<file path="src/rtl/seg_scan_capture.sv">
// seg_scan_capture: watches a multiplexed active-low anode/segment bus and
// recovers the hex value shown on each digit, with blank/illegal/multi-anode
// detection and a pulse each time every digit has been seen once.
module seg_scan_capture #(
    parameter int NDIG   = 4,
    parameter int SETTLE = 3
) (
    input  logic                clk,
    input  logic                rst_n,
    input  logic [NDIG-1:0]     an,
    input  logic [6:0]          seg,
    input  logic                clr,
    output logic [4*NDIG-1:0]   digits,
    output logic [NDIG-1:0]     valid,
    output logic [NDIG-1:0]     blank,
    output logic                frame_done,
    output logic                bad_pat,
    output logic                err
);

    localparam int CW = $clog2(SETTLE + 1);
    localparam logic [CW-1:0] SETTLE_C = CW'(SETTLE);

    logic [NDIG-1:0] an_sync_reg;
    logic [6:0]      seg_sync_reg;
    logic [CW-1:0]   cnt_reg, cnt_next;
    logic            sampled_reg, sampled_next;
    logic            match;
    logic            fire;
    logic [7:0]      zero_cnt;
    logic            one_hot;
    logic            multi_hot;
    logic            take;
    logic [3:0]      glyph_val;
    logic            glyph_ok;
    logic            is_blank;
    logic [NDIG-1:0] seen_reg;
    logic [NDIG-1:0] seen_or;
    logic [3:0]      digit_reg [NDIG];
    logic [NDIG-1:0] valid_reg;
    logic [NDIG-1:0] blank_reg;
    logic            frame_done_reg;
    logic            bad_pat_reg;
    logic            err_reg;

    // Input stage: bus registered once; resets to the idle (all off) state.
    always_ff @(posedge clk or negedge rst_n) begin
        if (!rst_n) begin
            an_sync_reg  <= '1;
            seg_sync_reg <= 7'h7F;
        end else begin
            an_sync_reg  <= an;
            seg_sync_reg <= seg;
        end
    end

    // Dwell tracking: the value about to be registered is compared with the
    // one already held, so a value present before edge E samples at E+SETTLE.
    always_comb begin
        match        = ({an, seg} == {an_sync_reg, seg_sync_reg});
        cnt_next     = '0;
        sampled_next = 1'b0;
        fire         = 1'b0;
        if (match) begin
            cnt_next     = (cnt_reg == SETTLE_C) ? SETTLE_C : cnt_reg + 1'b1;
            fire         = (cnt_next == SETTLE_C) && !sampled_reg;
            sampled_next = sampled_reg || fire;
        end
    end

    // Dwell counter and one-sample-per-dwell flag (unaffected by clr).
    always_ff @(posedge clk or negedge rst_n) begin
        if (!rst_n) begin
            cnt_reg     <= '0;
            sampled_reg <= 1'b0;
        end else begin
            cnt_reg     <= cnt_next;
            sampled_reg <= sampled_next;
        end
    end

    // Anode classification: idle, single digit selected, or multi-hot.
    always_comb begin
        zero_cnt = 8'd0;
        for (int i = 0; i < NDIG; i++) begin
            if (!an_sync_reg[i]) zero_cnt = zero_cnt + 8'd1;
        end
        one_hot   = (zero_cnt == 8'd1);
        multi_hot = (zero_cnt > 8'd1);
        take      = fire && one_hot;
        seen_or   = seen_reg | ~an_sync_reg;
        is_blank  = (seg_sync_reg == 7'h7F);
    end

    // Glyph table: active-low segment pattern to hex value.
    always_comb begin
        glyph_ok  = 1'b1;
        glyph_val = 4'h0;
        case (seg_sync_reg)
            7'h40: glyph_val = 4'h0;
            7'h79: glyph_val = 4'h1;
            7'h24: glyph_val = 4'h2;
            7'h30: glyph_val = 4'h3;
            7'h19: glyph_val = 4'h4;
            7'h12: glyph_val = 4'h5;
            7'h02: glyph_val = 4'h6;
            7'h78: glyph_val = 4'h7;
            7'h00: glyph_val = 4'h8;
            7'h10: glyph_val = 4'h9;
            7'h08: glyph_val = 4'hA;
            7'h03: glyph_val = 4'hB;
            7'h46: glyph_val = 4'hC;
            7'h21: glyph_val = 4'hD;
            7'h06: glyph_val = 4'hE;
            7'h0E: glyph_val = 4'hF;
            default: glyph_ok = 1'b0;
        endcase
    end

    // Per-digit capture of value, valid and blank flags.
    for (genvar gi = 0; gi < NDIG; gi++) begin : g_digit
        always_ff @(posedge clk or negedge rst_n) begin
            if (!rst_n) begin
                digit_reg[gi] <= 4'h0;
                valid_reg[gi] <= 1'b0;
                blank_reg[gi] <= 1'b0;
            end else if (clr) begin
                digit_reg[gi] <= 4'h0;
                valid_reg[gi] <= 1'b0;
                blank_reg[gi] <= 1'b0;
            end else if (take && !an_sync_reg[gi]) begin
                if (is_blank) begin
                    valid_reg[gi] <= 1'b0;
                    blank_reg[gi] <= 1'b1;
                end else if (glyph_ok) begin
                    digit_reg[gi] <= glyph_val;
                    valid_reg[gi] <= 1'b1;
                    blank_reg[gi] <= 1'b0;
                end else begin
                    valid_reg[gi] <= 1'b0;
                    blank_reg[gi] <= 1'b0;
                end
            end
        end
        assign digits[4*gi +: 4] = digit_reg[gi];
    end

    // Frame mask and single-cycle status pulses; clr wins over a sample.
    always_ff @(posedge clk or negedge rst_n) begin
        if (!rst_n) begin
            seen_reg       <= '0;
            frame_done_reg <= 1'b0;
            bad_pat_reg    <= 1'b0;
            err_reg        <= 1'b0;
        end else if (clr) begin
            seen_reg       <= '0;
            frame_done_reg <= 1'b0;
            bad_pat_reg    <= 1'b0;
            err_reg        <= 1'b0;
        end else begin
            frame_done_reg <= 1'b0;
            bad_pat_reg    <= 1'b0;
            err_reg        <= fire && multi_hot;
            if (take) begin
                bad_pat_reg <= !is_blank && !glyph_ok;
                if (&seen_or) begin
                    frame_done_reg <= 1'b1;
                    seen_reg       <= '0;
                end else begin
                    seen_reg <= seen_or;
                end
            end
        end
    end

    assign valid      = valid_reg;
    assign blank      = blank_reg;
    assign frame_done = frame_done_reg;
    assign bad_pat    = bad_pat_reg;
    assign err        = err_reg;

endmodule

</file>
<file path="config.mk">
export PLATFORM = asap7
export DESIGN_NAME = seg_scan_capture
export DESIGN_NICKNAME = d
export VERILOG_FILES = /design/src/rtl/seg_scan_capture.sv
export SDC_FILE = /design/constraint.sdc
export NUM_CORES = 1
export LEC_CHECK = 0
export ABC_CLOCK_PERIOD_IN_PS = 270
export BUFFER_PORTS_ARGS = -buffer_cell BUFx2_ASAP7_75t_R
export CAP_MARGIN = 40
export CORE_ASPECT_RATIO = 1.75
export CORE_MARGIN = 1
export CORE_UTILIZATION = 57
export CORNER = BC
export CTS_BUF_LIST = BUFx2_ASAP7_75t_R BUFx4_ASAP7_75t_R BUFx8_ASAP7_75t_R
export CTS_CLUSTER_DIAMETER = 5
export DETAILED_ROUTE_END_ITERATION = 7
export MAX_ROUTING_LAYER = M5
export PLACE_DENSITY_LB_ADDON = 0.15
export SLEW_MARGIN = 10
export SYNTH_ARGS = -nofsm -noshare
export SYNTH_HDL_FRONTEND = slang
export SYNTH_SLANG_ARGS = --single-unit
</file>
<file path="constraint.sdc">
# times in ps, capacitances in fF
create_clock -name clk -period 270 [get_ports clk]
set_clock_uncertainty 15 [all_clocks]
set_input_delay 13.5 -clock clk [delete_from_list [all_inputs] [get_ports clk]]
set_output_delay 13.5 -clock clk [all_outputs]
set_load 1 [all_outputs]
</file>
# After elaboration in Yosys (flattened, before gate mapping)
# Index checks and enable logic that the tools add are counted.
# W data, S select, Z words.
dict set report totals {
  reg_bits 45
  in_bits 14
  output_inout_bits 27
  word_cells 125
}
dict set report classes {
  addsub 4
  magnitude_cmp 1
  eq_ne 21
  n_mux 48
  bitwise 2
  n_reduce_logical 29
}
# operator n
set ops {}
lappend ops {{$pmux W4 S15} 1}
lappend ops {{$mux W4} 13}
lappend ops {{$eq A7 B7 Y1 const B} 5}
lappend ops {{$mux W1} 29}
lappend ops {{$add A8 B1 Y8 const B} 3}
lappend ops {{$mux W8} 3}
lappend ops {{$eq A7 B5 Y1 const B} 3}
lappend ops {{$eq A7 B6 Y1 const B} 3}
lappend ops {{$reduce_or A16 Y1} 1}
lappend ops {{$eq A7 B2 Y1 const B} 2}
lappend ops {{$eq A7 B4 Y1 const B} 2}
lappend ops {{$reduce_and A3 Y1} 4}
lappend ops {{$reduce_bool A2 Y1} 6}
lappend ops {{$eq A11 B11 Y1} 1}
lappend ops {{$eq A8 B1 Y1 const B} 1}
lappend ops {{$gt A8 B1 Y1 const B} 1}
lappend ops {{$logic_and A1 B1 Y1} 8}
lappend ops {{$eq A7 B3 Y1 const B} 1}
lappend ops {{$logic_not A1 Y1} 7}
lappend ops {{$logic_not A7 Y1} 1}
lappend ops {{$eq A2 B2 Y1 const B} 2}
lappend ops {{$mux W2} 2}
lappend ops {{$not A4 Y4} 1}
lappend ops {{$or A4 B4 Y4} 1}
lappend ops {{4 further kinds} 4}

# Depth between registers and ports, before layout
dict set report depth {
  depth_word 12
  mapped_depth 8
  depth_no_buf 6
}

# Worst setup path before layout
# OpenSTA, ideal clock, no wires.
dict set report synth_timing {
  path_kind {register to register}
  startpoint {register seg_sync_reg[0]}
  endpoint {register digit_reg, in the netlist digits[12]}
  setup_ps 14.7
  arrival_ps 213.1
  required_time_ps 240.3
  slack_ps 27.2
  stages_incl_launch_ff 7
  path_buffers 0
  synth_period_minus_slack_ps 242.8
  path_cell_list {DFFASRHQNx1 > XOR2x2 > AND4x1 > AND5x2 > AOI21x1 > AOI21x1 > OA21x2}
}
dict set report synth_via {
  elab_chain_len 6
  elab_cells_between_ends 32
  classes_between {eq/ne: 18; mux: 7; reduce/logical: 7}
}
# element line
set synth_lines {}
lappend synth_lines {{from (decl)} 25} ;# logic [6:0] seg_sync_reg;
lappend synth_lines {{from (signal assigned)} 53} ;# seg_sync_reg <= seg;
lappend synth_lines {{$eq A7 B4 Y1 (tied with other cells)} 99} ;# case (seg_sync_reg)
lappend synth_lines {{$pmux W4 S15 / $mux W1 (equally long branches)} {99, 64}}
lappend synth_lines {{$mux W4 / $logic_and A1 B1 Y1 (equally long branches)} {135, 90}}
lappend synth_lines {{$mux W4 / $logic_and A1 B1 Y1 (equally long branches)} {132, 131}}
lappend synth_lines {{$mux W4 / $reduce_bool A2 Y1 (equally long branches)} --}
lappend synth_lines {{$mux W4 / $reduce_and A3 Y1 (equally long branches)} --}
lappend synth_lines {{to (signal, indexed assignment)} 136} ;# digit_reg[gi] <= glyph_val;
lappend synth_lines {{to (decl)} 39} ;# logic [3:0] digit_reg [NDIG];
# Parallel ways exist; a longest one is shown, timed or not. The select of a mux whose other input is x is not followed.
# A chain may end at the register's enable or synchronous reset.

# Worst setup path in the final report
dict set report layout_timing {
  startpoint {register seg_sync_reg[1]}
  endpoint {register digit_reg, in the netlist digits[0]}
}
# Same word-level chain as after synthesis.

==> flow_summary.toml <==
[worst_hold_path]
hold_path_class = "input pin to register"

[routing]
ant_nets = 0
wirelength_um = 722
drtIter0Drc = 40
drc = 0
drt-pass1-iter-count = 2
detail_route.wl_per_cell_um = 1.51
via_per_inst = 5.76
vias = 2752

[place]
gp_congestion = 0.569
dp.cells = 419
detailed_place_hpwl_um = 557
numPortBuffers = 40

[synthesis]
synth_cells = 251
yosys.area.top_type = "DFFASRHQNx1"
synth_cell_types = 35
synthTopCellsByCount = "DFFASRHQNx1, INVx1, AOI21x1"
synth_area_leaders = "DFFASRHQNx1, AOI21x1, INVx1"
synth-main-ff-cell = "DFFASRHQNx1"
async_flop_share_pct = 100
synth_top_area_share_pct = 44.9
synth-seq-area-share_pct = 44.9
synth.avg_cell_area_um2 = 0.151
ys_ff_latch = 45
synth.most_common_cell = "DFFASRHQNx1"
ys_warn_count = 1
synthesis.area_um2 = 38.0

[sta]
worst_pin_slew_ps = 91.3
rsz0062_at_grt = "false"
slew_violations = 0
fmax_mhz = 3770
finalSetupViolations = 0
hold_viol = 0
period_share_pct = 98.1
fin_crit_ps = 265
maxSlewHeadroom_pct = 71.5
tns_ps = 0

[power_and_ir_drop]
p_per_area_nw_per_um2 = 8630
ir_worst_vdd_v = 0.00258
power.leakage_nw = 23.5

[clocking]
clock_sink_count = 45
cts_tree = "built"
ctsRootBufferMaster = "BUFx2"
path_clk_slew_ps = 31
numCtsBuffers = 5
clk_latency_ps = 42
ctsResizeCount = 0
clock_path_buffers = 2
h-tree-depth = 2

[die]
core_um2 = 64.3
fp.dieH_um = 12.8
fp-row-count = 39
num_io_pins = 41
die_area_um2 = 105
start_util_pct = 59.1
die_w_um = 8.17

[global_route]
grt_pass1_vias = 2649
grt_usage_pct = 11.8
grt_overflow = 0
grt_pass1_wl_um = 1190
grt_max_degree = 25

[critical_path]
crit_type = "register to register"
worst_ep_arrival_time_ps = 277
endpoint_kind = "register"
reg2reg_slack_ps = 5
cp_max_fo = 10
cp-start-kind = "register"
required_ps = 282

[layout]
area_delta_synth_final_pct = 31.3
nets = 413
drive_gt1_share_pct = 40.3
diodes = 0
fin_cells = 478
largest_reg_flops = 16

[status]
outcome = "completed"

[job]
drv_cap = 0
[per-layer routing]
metal,GRT usage [%],routed length [um],up-vias,part of all wire [%]
M5,3.31,29,0,4.0
M1,-,-,1100,-
M7,-,0,-,0
M2,14.5,206,1504,29
M6,-,0,0,0
M4,2.93,53,26,7.3
M3,22.7,432,122,60
[critical path, stage by stage, from the launching register on]
cell and delay, ps:
DFFASRHQNx1 63, INVx1 26, OR5x1 20, AO21x1 15, AND5x1 53, BUFx3 25
AOI211x1 18, AOI21x1 13
[path summary, 6_finish.rpt]
kind	depth (start not counted)	startpoint	to
worst max-delay path	7	seg_sync_reg[1]$_DFF_PN1_	digits[0]$_DFFE_PN0P_
min in group asynchronous	4	rst_n	cnt_reg[1]$_DFF_PN0_
worst min-delay path	5	seg[1]	seg_sync_reg[1]$_DFF_PN1_
max in group asynchronous	5	rst_n	cnt_reg[0]$_DFF_PN0_
worst max register to register	7	seg_sync_reg[1]$_DFF_PN1_	digits[0]$_DFFE_PN0P_
worst min register to register	1	seen_reg[3]$_DFFE_PN0P_	seen_reg[3]$_DFFE_PN0P_
[cell families (layout without fill, tap and decap cells)]
kind of cell	Yosys count	count (layout)	share of synthesized area (%)
other cells	1	45	0.115
xor+xnor	13	13	5.72
buf+inv	54	159	8.18
simple gates	68	68	18.0
flops	45	45	44.9
fa+ha+maj	1	1	0.346
compound gates	69	69	22.7
[metrics by stage]
stage | total power [W] | area [um2] | setup WS (ps) | util (%) | hold slack, ps
floorplan | 0.000273 | 39.9 | 27.2 | - | -27.3
global placement | 0.000305 | 45.5 | 16.1 | 70.9 | 1.52
detailed placement | 0.000306 | 45.5 | 13.4 | 70.9 | 1.53
CTS | 0.000430 | 49.7 | 6.92 | 77.4 | 1.30
global route | 0.000445 | 49.8 | 0.00761 | 77.6 | 0.236
finish | 0.000430 | 49.8 | 5.09 | 77.6 | 2.63
[final cells by class]
type,count,area [um2]
Tie cell,45,1.97
Multi-Input combinational cell,151,17.7
Clock inverter,3,0.204
Inverter,41,1.79
Timing Repair Buffer,110,8.43
Sequential cell,45,17.1
Fill cell,337,14.4
Tap cell,78,2.27
Clock buffer,5,0.365
[what timing repair did]
item,4_1_cts,5_1_grt
endpoints found under the hold margin,59,0
hold buffers,50,0
setup buffers,0,1
setup endpoints to repair,0,1
[placed cells by master, fill, tap and decap left out, types with 10 or more instances in the layout]
cell          n
AND2x2       10
DFFASRHQNx1  45
BUFx3        18
BUFx2        95
AOI21x1      21
AO21x1       12
INVx1        41
NAND2x1      12
AND4x1       12
TIEHIx1      45
[power breakdown]
group / leakage, nW / internal (W) / switching (W)
sequential: 4.87 / 0.000182 / 0.0000114
clock: 0.348 / 0.0000303 / 0.0000826
combinational: 18.3 / 0.0000600 / 0.0000632
total: 23.5 / 0.000273 / 0.000157
Note: power is estimated with default switching activity, not from simulation.
